--- src/rtl/tx_dma_arbiter.sv ---
// Round-robin arbiter moving words from four DMA request channels into four depth-4 TX FIFOs.
// Define TX_DMA_ARB_BURST_EN to let a granted channel keep the grant for up to BURST_LEN beats.
module tx_dma_arbiter #(
  parameter int BURST_LEN = 4
) (
  input  logic        clk,
  input  logic        rst,
  input  logic        arb_en,
  input  logic [3:0]  req_valid,
  input  logic [31:0] req_data [3:0],
  output logic [3:0]  req_ready,
  input  logic [2:0]  fifo_count [3:0],
  output logic [3:0]  push_en,
  output logic [31:0] push_data,
  output logic [15:0] beat_count [3:0]
);

  // Handshake: a beat on channel i transfers in any cycle where req_valid[i] & req_ready[i];
  // req_ready is combinational, at most one bit high, and the source must hold data while valid.

  if ((BURST_LEN < 1) || (BURST_LEN > 8)) begin : g_bad_burst_len
    $error("tx_dma_arbiter: BURST_LEN must be within 1..8");
  end

`ifdef TX_DMA_ARB_BURST_EN
  typedef enum logic [0:0] {S_IDLE = 1'b0, S_GRANT = 1'b1} state_t;
  localparam int LP_BURST_LEN = BURST_LEN;
`else
  typedef enum logic [0:0] {S_IDLE = 1'b0} state_t;
`endif

  state_t      r_state;
  state_t      w_state_nxt;
  logic [1:0]  r_last;
  logic [1:0]  w_last_nxt;
  logic [3:0]  r_push_en;
  logic [31:0] r_push_data;
  logic [15:0] r_beat_cnt [3:0];

  logic [3:0]  w_elig;
  logic [3:0]  w_ready;
  logic [3:0]  w_accept;
  logic [1:0]  w_arb_sel;
  logic        w_arb_hit;
  logic [1:0]  w_sel;
  logic        w_rearb;

`ifdef TX_DMA_ARB_BURST_EN
  logic [1:0]  r_owner;
  logic [1:0]  w_owner_nxt;
  logic [2:0]  r_burst;
  logic [2:0]  w_burst_nxt;
`endif

  // A push already in flight counts against the FIFO so a count-3 FIFO takes only one beat.
  always_comb begin
    w_elig = '0;
    for (int i = 0; i < 4; i++) begin
      w_elig[i] = ~rst & arb_en & req_valid[i] &
                  (({1'b0, fifo_count[i]} + {3'b000, r_push_en[i]}) < 4'd4);
    end
  end

  // Search last+4 down to last+1 so the lowest offset (highest priority) is written last.
  always_comb begin
    w_arb_sel = r_last;
    w_arb_hit = 1'b0;
    for (int k = 4; k >= 1; k--) begin
      if (w_elig[r_last + 2'(k)]) begin
        w_arb_hit = 1'b1;
        w_arb_sel = r_last + 2'(k);
      end
    end
  end

  always_comb begin
    w_state_nxt = r_state;
    w_ready     = '0;
    w_sel       = w_arb_sel;
    w_last_nxt  = r_last;
    w_rearb     = 1'b1;
`ifdef TX_DMA_ARB_BURST_EN
    w_owner_nxt = r_owner;
    w_burst_nxt = r_burst;
    if ((r_state == S_GRANT) && w_elig[r_owner]) begin
      w_rearb     = 1'b0;
      w_ready     = 4'b0001 << r_owner;
      w_sel       = r_owner;
      w_burst_nxt = r_burst + 3'd1;
      if (({1'b0, r_burst} + 4'd1) >= 4'(LP_BURST_LEN)) begin
        w_state_nxt = S_IDLE;
      end
    end
`endif
    // Losing the owner or hitting the limit re-arbitrates in the same cycle: no bubble.
    if (w_rearb) begin
      w_state_nxt = S_IDLE;
      if (w_arb_hit) begin
        w_ready    = 4'b0001 << w_arb_sel;
        w_last_nxt = w_arb_sel;
`ifdef TX_DMA_ARB_BURST_EN
        w_owner_nxt = w_arb_sel;
        w_burst_nxt = 3'd1;
        if (LP_BURST_LEN > 1) begin
          w_state_nxt = S_GRANT;
        end
`endif
      end
    end
  end

  assign w_accept = w_ready & req_valid;

  always_ff @(posedge clk or posedge rst) begin
    if (rst) begin
      r_state     <= S_IDLE;
      r_last      <= 2'd3;
      r_push_en   <= '0;
      r_push_data <= '0;
      for (int i = 0; i < 4; i++) begin
        r_beat_cnt[i] <= '0;
      end
    end else begin
      r_state   <= w_state_nxt;
      r_last    <= w_last_nxt;
      r_push_en <= w_accept;
      if (|w_accept) begin
        r_push_data <= req_data[w_sel];
      end
      for (int i = 0; i < 4; i++) begin
        if (w_accept[i]) begin
          r_beat_cnt[i] <= r_beat_cnt[i] + 16'd1;
        end
      end
    end
  end

`ifdef TX_DMA_ARB_BURST_EN
  always_ff @(posedge clk or posedge rst) begin
    if (rst) begin
      r_owner <= '0;
      r_burst <= '0;
    end else begin
      r_owner <= w_owner_nxt;
      r_burst <= w_burst_nxt;
    end
  end
`endif

  assign req_ready  = w_ready;
  assign push_en    = r_push_en;
  assign push_data  = r_push_data;
  assign beat_count = r_beat_cnt;

endmodule

--- config.mk ---
export PLATFORM = ihp-sg13g2
export DESIGN_NAME = tx_dma_arbiter
export DESIGN_NICKNAME = d
export VERILOG_FILES = /design/src/rtl/tx_dma_arbiter.sv
export SDC_FILE = /design/constraint.sdc
export NUM_CORES = 1
export LEC_CHECK = 0
export BUFFER_PORTS_ARGS = -buffer_cell sg13g2_buf_2
export CAP_MARGIN = 15
export CORE_ASPECT_RATIO = 1.1
export CORE_UTILIZATION = 40
export DETAILED_ROUTE_END_ITERATION = 8
export HOLD_SLACK_MARGIN = 0.05
export PLACE_DENSITY = 0.66
export SETUP_SLACK_MARGIN = 0.02
export SYNTH_ARGS = -nofsm -noshare
export SYNTH_HDL_FRONTEND = slang
export SYNTH_SLANG_ARGS = --single-unit
--- constraint.sdc ---
create_clock -name clk -period 2.4 [get_ports clk]
set_input_delay 0.6 -clock clk [delete_from_list [all_inputs] [get_ports clk]]
set_output_delay 0.6 -clock clk [all_outputs]
set_load 0.03 [all_outputs]
== After elaboration in Yosys (flattened, before gate mapping) ==
Index checks and enable logic that the tools add are counted.
Widths: inputs -> output; s select.
Storage, ports and cells
  register bits after elaboration: 102
  input bits: 147
  output and inout port bits: 104
  word-level logic and storage cells: 58
Cells by class
  add/sub/neg operators: 11
  magnitude comparators: 9
  shifts and indexed selects: 1
  mux-type cells: 18
  bitwise logic cells: 11
  reduce and logical (&&, ||, !) cells: 1
Operator list (number)
  $add 16x1->16 const B: 4
  $bmux 32 s2: 1
  $mux 32: 1
  $add 3x1->4: 4
  $lt 4x3->1 const B: 4
  $lt 2x3->1 const B: 5
  $and 1x1->1: 9
  $bmux 1 s2: 4
  $mux 1: 8
  $mux 2: 3
  $add 2x2->2 const B: 2
  $and 4x4->4: 1
  $mux 4: 1
  $reduce_or 4->1: 1
  $shl 1x2->4 const A: 1
  $add 2x1->2 const B: 1
  $not 1->1: 1

== Longest topological paths before layout ==
Gate-level depths: netlist (run 1).
  depth in word-level cells: 13
  depth in mapped cells: 10
  gate-level depth less buffers: 6

== Worst setup path before layout (run 1) ==
OpenSTA, ideal clock, no wires.
  path kind: input -> output
  from: input fifo_count[4] (netlist bit)
  to: output req_ready[3]
  arrival time: 1.527 ns
  data required time: 1.800 ns
  path slack: 0.273 ns
  stages: 7
  path buffers: 2
  cell sequence: nand3_1 -> and3_1 -> o21ai_1 -> a22oi_1 -> buf_2 -> buf_2 -> nor2_1
Between the ends
  word-level cells in the longest chain between the ends: 10
  elaborated cells between the ends (all ways): 20
  classes of those cells: add/sub (1); order compare (1); shift (1); mux (16); bitwise (1)
Ends and longest elaborated chain
  start, declared: line 12  | input logic [2:0] fifo_count [3:0],
  $add 3x1->4 (*): line 60  | (({1'b0, fifo_count[i]} + {3'b000, r_push_en[i]}) < 4'd4);
  $lt 4x3->1 (*): line 60
  $and 1x1->1 (*): line 59  | w_elig[i] = ~rst & arb_en & req_valid[i] &
  $bmux 1 s2: line 69  | if (w_elig[r_last + 2'(k)]) begin
  $mux 1 (implied by the code): line 69
  $mux 2 or $mux 1 (tied branches) (3 in series): line 69
  $shl 1x2->4 or $mux 1 (tied branches): line 99, 69
  $mux 4 (*): line 98  | if (w_arb_hit) begin
  end, declared: line 11  | output logic [3:0] req_ready,
Every way passes the cells marked *; elsewhere a longest branch is shown, timed or not. The select of a mux whose other input is x is not followed.

== Final worst setup path (run 1) ==
  from: input arb_en
  to: output req_ready[2]
Between the ends
  word-level cells in the longest chain between the ends: 10
  elaborated cells between the ends (all ways): 26
  classes of those cells: shift (1); mux (16); bitwise (9)
Ends and longest elaborated chain
  start, declared: line 8  | input logic arb_en,
  $and 1x1->1 (*): line 59
  $and 1x1->1 (2 in series): line 59
  $bmux 1 s2: line 69
  $mux 1 (implied by the code): line 69
  $mux 2 or $mux 1 (tied branches) (3 in series): line 69
  $shl 1x2->4 or $mux 1 (tied branches): line 99, 69
  $mux 4 (*): line 98
Marked as above.

==> impl_metrics.csv, run 1 <==
group,metric,value,unit
run_status,status,"complete, but fails checks",
run_status,violations,"fanout limit",
yosys,synthFlopType,"dfrbpq_1",
sta,max_freq,0.4404,GHz
sta,post-route-period-util,94.61,%
detailed_routing,drc,0,
detailed_routing,drtAntennaViolNets,0,
worst_setup_path,cp-startpoint,"arb_en",
global_route,grt_pass1_vias,5080,
yosys,yosys-top-cells-area,"dfrbpq_1 (50%), mux4_1 (8.3%), xnor2_1 (4.9%), xor2_1 (4.2%), mux2_1 (4.0%)",
floorplanning,fp-row-count,43,
finish,nets,945,
yosys,yosysMostFrequentCell,"dfrbpq_1",
yosys,syn_inst,513,
floorplanning,dieWidth,186.2,um
worst_setup_path,crit-reg2reg-launch,"push_en[1]$_DFF_PP0_",
yosys,synth.avg_cell_area,19.60,sq um
detailed_routing,wl_per_cell,29.30,um
clocking,cts_buffer_depth,2,
yosys,ys_warn_count,1,
detailed_routing,vias,4676,
worst_setup_path,worstSetupPathType,"in -> out",
floorplanning,dieArea,0.03748,sq mm
worst_setup_path,r2r_cells,10,
sta,fin_skew,0.01811,ns
worst_setup_path,critPathArrivalTime,1.67,ns
floorplanning,die_h,201.3,um
clocking,h-tree-depth,4,
power,powerDensity,468.2,mW/mm^2
finish,diodes,0,
clocking,cts_resized,0,
sta,whs,0.2761,ns
clocking,insertion_delay,0.30,ns
power,power,0.006138,W
clocking,cts_tree,"done",
sta,fin_crit,2.271,ns
clocking,post-cts-setup-buffers,0,
power,irDropWorstVdd,19.49,mV
yosys,syn_area,0.01006,sq mm
yosys,ys_ff_latch,102,
floorplanning,tap_cells,0,
worst_setup_path,cp-end-kind,"primary output",
global_route,track_usage,8.406,%
worst_setup_path,start_kind,"input port",
yosys,synth_top_area_share,49.68,%
sta,fin_setup_tns,0,ns
sta,layout_setup_ws,0.1293,ns
sta,drv_fanout,1,
global_route,grt_max_degree,17,
clocking,clk_pin_slew,0.03,ns
placement,hpwl,19840,um
clocking,cts_hold_buf,0,
global_route,grt_pass1_wl,35750,um
clocking,root_buffer,"buf_8",
floorplanning,initial_utilization,41.05,%
yosys,synth_nets,660,
sta,rsz0062_at_grt,"false",
finish,syn_to_final_growth,30.36,%
worst_setup_path,r2r_end,"push_data[11]$_DFFE_PP0P_",
placement,dp_slack,0.1197,ns
worst_setup_path,crit_path_max_fanout,8,
detailed_routing,finalWirelength,23620,um
detailed_routing,first_iter_violations,331,
finish,fillCellCount,1340,
finish,layout-drive-gt1-share,34.86,%
clocking,cts_made_buffers,17,
global_route,antenna_found_initial,0,
worst_setup_path,ff2ff_setup_slack,0.62,ns
sta,slew_violations,0,
placement,place_congestion,0.6843,
clocking,clkSinkCount,102,
flow_run,cap_violations,0,
worst_setup_path,crit_end,"req_ready[2]",
global_route,grt_overflow_total,0,
yosys,synth_cell_type_count,34,
yosys,synth_area_leader_cell,"dfrbpq_1",
sta,setup_viol,0,
floorplanning,io_pins,251,
placement,io_buffers,250,
detailed_routing,dr.pass1.iters,4,
yosys,ys_seq_area_share,49.68,%
sta,hold_violations,0,
power,p_leak,804.3,nW
hold_path,min_path_type,"reg -> reg",
detailed_routing,via_per_inst,5.801,
floorplanning,coreArea,0.02450,sq mm
yosys,yosys-top-cells-count,"dfrbpq_1 (102), inv_1 (43), xnor2_1 (34)",
worst_setup_path,required,1.80,ns
sta,tightest_slew,0.5536,ns
sta,slew_headroom,77.92,%
[cell families (layout without fill, tap and decap cells)]
kind of cell / count (synthesis) / count (layout) / share of synthesized area (%)
muxes: 44 / 44 / 12.30
DFF: 102 / 102 / 49.68
and+or+nand+nor: 186 / 186 / 18.73
AOI/OAI and AO/OA: 35 / 35 / 3.318
buffers and inverters: 83 / 376 / 6.874
xor gates and xnor gates: 63 / 63 / 9.093
[cells in the final DEF, fill, tap and decap left out, types with 17 or more instances in the layout]
cell      instances
buf_2           254
dfrbpq_1        102
inv_1            52
buf_1            50
xnor2_1          34
nand2_1          31
xor2_1           29
nand4_1          28
mux4_1           22
mux2_1           22
nand3_1          21
nor4_1           20
o21ai_1          17
[worst max-delay path: stages]
cell and delay (ns):
buf_2 0.07, nor2b_2 0.18, buf_1 0.15, nand3_1 0.22, a21oi_1 0.20, nor3_1 0.11, buf_2 0.13
[how the worst min path moves through the flow]
stage,from,end,slack (ns),cells after the start
detailed placement,beat_count[47]$_DFFE_PP0P_,beat_count[47]$_DFFE_PP0P_,0.27,1
floorplan,beat_count[31]$_DFFE_PP0P_,beat_count[31]$_DFFE_PP0P_,0.35,1
global route,beat_count[31]$_DFFE_PP0P_,beat_count[31]$_DFFE_PP0P_,0.29,1
finish,beat_count[47]$_DFFE_PP0P_,beat_count[47]$_DFFE_PP0P_,0.28,1
CTS,beat_count[47]$_DFFE_PP0P_,beat_count[47]$_DFFE_PP0P_,0.28,1
global placement,beat_count[31]$_DFFE_PP0P_,beat_count[31]$_DFFE_PP0P_,0.27,1
[stage by stage]
step | cell area (sq um) | cells | util [%]
6_report | 13110 | 806 | 53.52
4_1_cts | 13110 | 806 | 53.52
5_1_grt | 13110 | 806 | 53.52
3_5_place_dp | 12310 | 779 | 50.24
2_1_floorplan | 10060 | 513 | -
3_3_place_gp | 12310 | 779 | 50.24
[layout make-up]
class | instances | area (sq um) | share of cell area [%]
clock inverters | 10 | 54.43 | 0.4152
multi-input cells | 328 | 4369 | 33.32
inverters | 43 | 235.9 | 1.799
clock buffers | 17 | 749.3 | 5.715
repair buffers | 306 | 2705 | 20.63
flip-flops and latches | 102 | 4997 | 38.11
[power breakdown]
part | switching, W | internal [W]
clock network | 0.000503 | 0.00101
logic | 0.000834 | 0.000765
registers | 0.000210 | 0.00281
[metal layers]
metal	up-vias	global-route usage (%)	wire [um]
Metal1	2481	-	-
Metal5	-	0	0
Metal3	93	14.31	11270
Metal2	2102	19.63	11870
Metal4	0	0.1911	470
[registers in the layout (all words and copies together) (netlist names)]
register / cells
beat_count: 64
push_data: 32
push_en: 4
r_last: 2
Power figures use the tool's default switching activity.
==> run 2, diff against run 1 <==
Settings changed: BUFFER_PORTS_ARGS -buffer_cell sg13g2_buf_2 to -buffer_cell sg13g2_buf_4, CORE_MARGIN set to 20.
==> run 2 against run 1 <==
  * The flow still finishes with violations (fanout limit)
  * Highest routed layer is now Metal5
  * Setup slack improved by 0.022 ns
  * Sequential power hardly changed
  * Cell area up 11%
  * Final cell count up 1.9%
==> impl_metrics.csv, run 2 (synthesis gave the netlist of run 1 again) <==
group,metric,value,unit
worst_setup_path,critPathArrivalTime,2.42,ns
worst_setup_path,required,2.58,ns
power,irDropWorstVdd,7.124,mV
sta,fin_setup_tns,0,ns
floorplanning,tap_cells,0,
power,p_leak,746.0,nW
sta,max_freq,0.4448,GHz
sta,slew_violations,0,
hold_path,min_from,"beat_count[31]$_DFFE_PP0P_",
placement,dp_cells,792,
detailed_routing,vias,4741,
worst_setup_path,cp-end-kind,"flop",
global_route,track_usage,8.781,%
sta,layout_setup_ws,0.1517,ns
floorplanning,dieWidth,191.2,um
sta,slew_headroom,68.97,%
finish,final_common_cell,"buf_4",
global_route,grt_pass1_vias,5227,
finish,largest_reg_flops,64,
global_route,antenna_found_initial,0,
clocking,post-cts-setup-buffers,0,
sta,fin_skew,0.005215,ns
detailed_routing,wl_metal3,12200,um
finish,multiInputGateArea,0.004369,sq mm
hold_path,min_path_type,"reg -> reg",
flow_run,cap_violations,0,
power,p_seq_share,47.5,%
floorplanning,die_h,206.3,um
clocking,cts_resized,0,
sta,fin_crit,2.248,ns
run_status,status,"complete, but fails checks",
sta,drv_fanout,1,
floorplanning,initial_utilization,41.05,%
power,p_sw,0.001574,W
detailed_routing,via_per_inst,5.775,
clocking,h-tree-depth,4,
global_route,grt_max_degree,17,
worst_setup_path,cp-startpoint,"fifo_count[8]",
worst_setup_path,worstSetupPathType,"in -> reg",
finish,nets,960,
placement,hpwl,21450,um
finish,diodes,0,
floorplanning,fp-row-count,43,
global_route,grt_overflow_total,0,
detailed_routing,dr.pass1.iters,4,
finish,area.sequential,0.004997,sq mm
detailed_routing,drc,0,
finish,finalCoreUtilization,59.62,%
detailed_routing,finalWirelength,25310,um
worst_setup_path,start_kind,"input port",
sta,rsz0062_at_grt,"false",
detailed_routing,wl_per_cell,30.83,um
floorplanning,io_pins,251,
sta,setup_viol,0,
power,power,0.006387,W
power,switching_share,24.65,%
finish,layout-drive-gt1-share,34.59,%
clocking,cts_tree,"done",
clocking,clkSinkCount,102,
clocking,cts_buffer_depth,2,
finish,final_cell_mix,"buf_4 (252), dfrbpq_1 (102), buf_1 (62)",
floorplanning,dieArea,0.03944,sq mm
power,powerDensity,437.3,mW/mm^2
sta,post-route-period-util,93.68,%
detailed_routing,metal4_length,598,um
power,pwr-share-comb,28.8,%
detailed_routing,drtAntennaViolNets,0,
placement,place_congestion,0.6656,
clocking,cts_hold_buf,0,
power,intPower,0.004812,W
finish,layout.cells.non_filler,821,
sta,tightest_slew,0.7780,ns
clocking,cts_made_buffers,17,
worst_setup_path,crit_path_max_fanout,8,
placement,dp_slack,-0.1125,ns
clocking,insertion_delay,0.30,ns
placement,io_buffers,250,
detailed_routing,wl_metal2,12510,um
worst_setup_path,crit-reg2reg-launch,"r_last[1]$_DFFE_PP1P_",
clocking,clk_pin_slew,0.03,ns
finish,fillCellCount,1254,
power,p_clk_share,23.7,%
sta,hold_violations,0,
finish,syn_to_final_growth,45.23,%
run_status,violations,"fanout limit",
clocking,root_buffer,"buf_8",
global_route,grt_pass1_wl,38290,um
floorplanning,coreArea,0.02450,sq mm
detailed_routing,first_iter_violations,253,
-- run 2: per-stage QoR --
stage / hold WS [ns] / instance area (sq um)
2_1_floorplan: 0.3469 / 10060
3_3_place_gp: 0.2693 / 13790
3_5_place_dp: 0.2734 / 13790
4_1_cts: 0.2825 / 14590
5_1_grt: 0.3003 / 14610
6_report: 0.2790 / 14610
-- run 2: metal layers --
metal | global-route usage, % | share of wire [%] | vias to the layer above
Metal5 | 0 | 0.024 | -
Metal4 | 0.2174 | 2.4 | 2
Metal3 | 14.71 | 48 | 99
Metal2 | 20.90 | 49 | 2126
Metal1 | - | - | 2514
-- run 2: area by class of cell --
class                           count  share of cell area (%)
Clock buffer                       17                   5.130
Inverter                           43                   1.615
Sequential cell                   102                   34.21
Timing Repair Buffer              321                   28.76
Clock inverter                     10                  0.3727
Multi-Input combinational cell    328                   29.91
-- run 2: critical path, stage by stage --
cell and delay [ns]:
buf_4 0.06, nand2b_1 0.13, nor3_2 0.17, nor2_1 0.08, a221oi_1 0.65, buf_4 0.37, mux4_1 0.26, mux2_1 0.12
-- run 2: power by group through the flow --
stage	Clock, W	Combinational (W)	Sequential (W)
6_report	0.00151	0.00184	0.00303
5_1_grt	0.00161	0.00195	0.00308
4_1_cts	0.00155	0.00186	0.00304
3_5_place_dp	0	0.00186	0.00306
3_3_place_gp	0	0.00184	0.00304
2_1_floorplan	0	0.000816	0.00334
-- run 2: final timing paths --
kind	slack, ns	to	depth (start not counted)
max	0.15	push_data[18]$_DFFE_PP0P_	8
min	0.28	beat_count[31]$_DFFE_PP0P_	1
max reg2reg	0.35	push_data[18]$_DFFE_PP0P_	7
min reg2reg	0.28	beat_count[31]$_DFFE_PP0P_	1
max in group asynchronous	1.08	beat_count[54]$_DFFE_PP0P_	7
min in group asynchronous	0.69	beat_count[13]$_DFFE_PP0P_	4
==> run 3, diff against run 2 <==
Settings changed: ABC_AREA set to 1.
==> run 3 against run 2 <==
  * The flow still finishes with violations (fanout limit)
  * Critical path depth is 6 higher
  * Power is 20% higher
  * Synthesized area up 2.9%
  * First-iteration DRC count rose by 11%
  * Sequential power is essentially flat
  * Critical path type is now in -> out
  * Largest cell class unchanged
==> impl_metrics.csv, run 3 <==
group,metric,value,unit
detailed_routing,dr.pass1.iters,4,
detailed_routing,wl_metal2,13190,um
detailed_routing,wl_metal3,14110,um
hold_path,min_path_type,"reg -> reg",
clocking,root_buffer,"buf_8",
worst_setup_path,critPathArrivalTime,1.77,ns
finish,nets,1156,
power,intPower,0.005261,W
finish,finalCoreUtilization,61.43,%
yosys,synth_area_leader_cell,"dfrbpq_1",
clocking,clkSinkCount,102,
power,p_seq_share,39.9,%
yosys,synthFlopType,"dfrbpq_1",
power,p_leak,730.0,nW
detailed_routing,drtAntennaViolNets,0,
global_route,antenna_found_initial,0,
power,p_clk_share,19.7,%
worst_setup_path,critical_path.n_buffers_inverters,4,
sta,drv_fanout,1,
run_status,violations,"fanout limit",
worst_setup_path,worstSetupPathType,"in -> out",
worst_setup_path,path_cells,"buf_16 -> inv_16 -> nand2_2 -> nor2_2 -> nand3_1 -> nand2_1 -> nand2_1 -> nand2_1 -> nand2_2 -> nand3_1 -> nand2_2 -> buf_8 -> nor3_2 -> buf_8",
placement,io_buffers,250,
clocking,insertion_delay,0.30,ns
yosys,synth_cell_type_count,25,
worst_setup_path,required,1.80,ns
sta,fin_crit,2.369,ns
detailed_routing,via_per_inst,5.433,
floorplanning,dieArea,0.04037,sq mm
finish,final_cell_mix,"buf_4 (246), nand3_1 (115), dfrbpq_1 (102)",
finish,final_common_cell,"buf_4",
floorplanning,io_pins,251,
global_route,track_usage,9.064,%
global_route,grt_pass1_vias,5893,
clocking,cts_made_buffers,17,
sta,max_freq,0.4222,GHz
floorplanning,dieWidth,193.4,um
sta,fin_skew,0.002266,ns
detailed_routing,drc,0,
yosys,yosys-top-cells-area,"dfrbpq_1 (48%), nand3_1 (10%), xnor2_1 (7.2%), nor2b_1 (6.9%), nand2_1 (5.5%)",
sta,post-route-period-util,98.70,%
floorplanning,fp-row-count,43,
finish,syn_to_final_growth,47.67,%
placement,dpl_cell_area,0.01429,sq mm
power,p_sw,0.002407,W
detailed_routing,metal4_length,529,um
sta,slew_violations,0,
detailed_routing,first_iter_violations,280,
global_route,grt_pass1_wl,41310,um
sta,setup_viol,0,
yosys,ys_seq_area_share,48.26,%
power,switching_share,31.39,%
clocking,cts_tree,"done",
worst_setup_path,cp-end-kind,"primary output",
flow_run,cap_violations,0,
power,irDropWorstVdd,9.190,mV
finish,layout-drive-gt1-share,30.68,%
worst_setup_path,path_delay_family,"simple AND/OR/NAND/NOR gates",
floorplanning,die_h,208.7,um
run_status,status,"complete, but fails checks",
yosys,syn_area,0.01035,sq mm
worst_setup_path,critPathSlowestCell,"nor3_2",
floorplanning,initial_utilization,41.60,%
clocking,cts_buffer_depth,2,
detailed_routing,routed.top_layer,"Metal4",
global_route,grt_max_degree,17,
placement,hpwl,24000,um
yosys,ys_warn_count,1,
clocking,h-tree-depth,4,
sta,fin_setup_tns,0,ns
clocking,clk_pin_slew,0.03,ns
yosys,yosysMostFrequentCell,"nand3_1",
yosys,synth.avg_cell_area,15.18,sq um
detailed_routing,finalWirelength,27830,um
power,power,0.007669,W
worst_setup_path,start_kind,"input port",
yosys,synth_top_area_share,48.26,%
sta,hold_violations,0,
yosys,yosys-top-cells-count,"nand3_1 (115), dfrbpq_1 (102), nor2b_1 (79)",
finish,design_area,0.01529,sq mm
floorplanning,coreArea,0.02489,sq mm
detailed_routing,wl_per_cell,27.37,um
placement,place_congestion,0.5710,
floorplanning,tap_cells,0,
worst_setup_path,slowest_delay,0.14,ns
detailed_routing,vias,5525,
placement,dp_slack,-0.02783,ns
worst_setup_path,ff2ff_setup_slack,0.34,ns
sta,rsz0062_at_grt,"true",
power,powerDensity,501.6,mW/mm^2
yosys,synth_nets,829,
yosys,ys_ff_latch,102,
global_route,grt_overflow_total,0,
sta,tightest_slew,0.2340,ns
power,pwr-share-comb,40.4,%
sta,slew_headroom,90.67,%
worst_setup_path,crit_path_max_fanout,7,
finish,diodes,0,
yosys,syn_inst,682,
finish,largest_reg_flops,64,
sta,layout_setup_ws,0.03123,ns
## run 3: power groups by stage
stage                     sequential (W)  combinational (W)  clock, W
after global placement           0.00306            0.00299         0
after CTS                        0.00306            0.00307   0.00155
after detailed placement         0.00308            0.00304         0
after global routing             0.00310            0.00339   0.00160
after floorplan                  0.00337            0.00152         0
final                            0.00306            0.00310   0.00151
## run 3: per-layer routing
metal / track usage [%] / up-vias
Metal1: - / 2956
Metal3: 16.00 / 86
Metal4: 0.2121 / 0
Metal2: 20.50 / 2483
Metal5: 0 / -
## run 3: cell type report
type / instances / area (sq um)
Fill cell: 1300 / 9600
Timing Repair Buffer: 343 / 4418
Multi-Input combinational cell: 499 / 4779
Sequential cell: 102 / 4997
Clock buffer: 17 / 749.3
Inverter: 46 / 290.3
Clock inverter: 10 / 54.43
## run 3: worst reg2reg max path: stages, from the launching register on
cell      delay [ns]
dfrbpq_1        0.28
inv_1           0.15
nand3_1         0.08
nand2_2         0.08
nand2_1         0.05
nand2_1         0.09
nand2_2         0.06
nand3_1         0.12
nand2_2         0.09
buf_1           0.08
buf_1           0.07
buf_1           0.18
buf_1           0.15
buf_1           0.16
nand3_1         0.11
nand3_1         0.07
nor2b_1         0.05
nor2b_1         0.06
## run 3: through the flow
stage	hold slack [ns]	std cells
after CTS	0.2843	1009
final	0.2813	1017
after global placement	0.2753	978
after detailed placement	0.2760	978
after floorplan	0.3509	682
after global routing	0.3107	1017
## run 3: timing repair
| item | 4_1_cts | 5_1_grt |
|---|---|---|
| gates resized for setup | 0 | 17 |
| hold buffers | 0 | 0 |
| pin swaps | 1 | 10 |
| setup buffers | 4 | 8 |
| endpoints found under the setup margin | 2 | 16 |
## run 3: worst paths after layout
| path | startpoint | end | cells after the start |
|---|---|---|---|
| setup / recovery | rst | req_ready[2] | 14 |
| hold / removal | beat_count[15]$_DFFE_PP0P_ | beat_count[15]$_DFFE_PP0P_ | 1 |
| setup reg to reg | r_last[0]$_DFFE_PP1P_ | push_data[31]$_DFFE_PP0P_ | 17 |
| hold reg to reg | beat_count[15]$_DFFE_PP0P_ | beat_count[15]$_DFFE_PP0P_ | 1 |
| max in group asynchronous | rst | push_data[20]$_DFFE_PP0P_ | 6 |
| min in group asynchronous | rst | beat_count[19]$_DFFE_PP0P_ | 3 |
## run 3: cell families after synthesis
| kind of cell | synth area share (%) |
|---|---|
| AND/OR/NAND/NOR | 34.23 |
| flip-flops | 48.26 |
| buffers and inverters | 5.889 |
| XOR/XNOR | 8.412 |
| AO/OA/AOI/OAI | 3.207 |
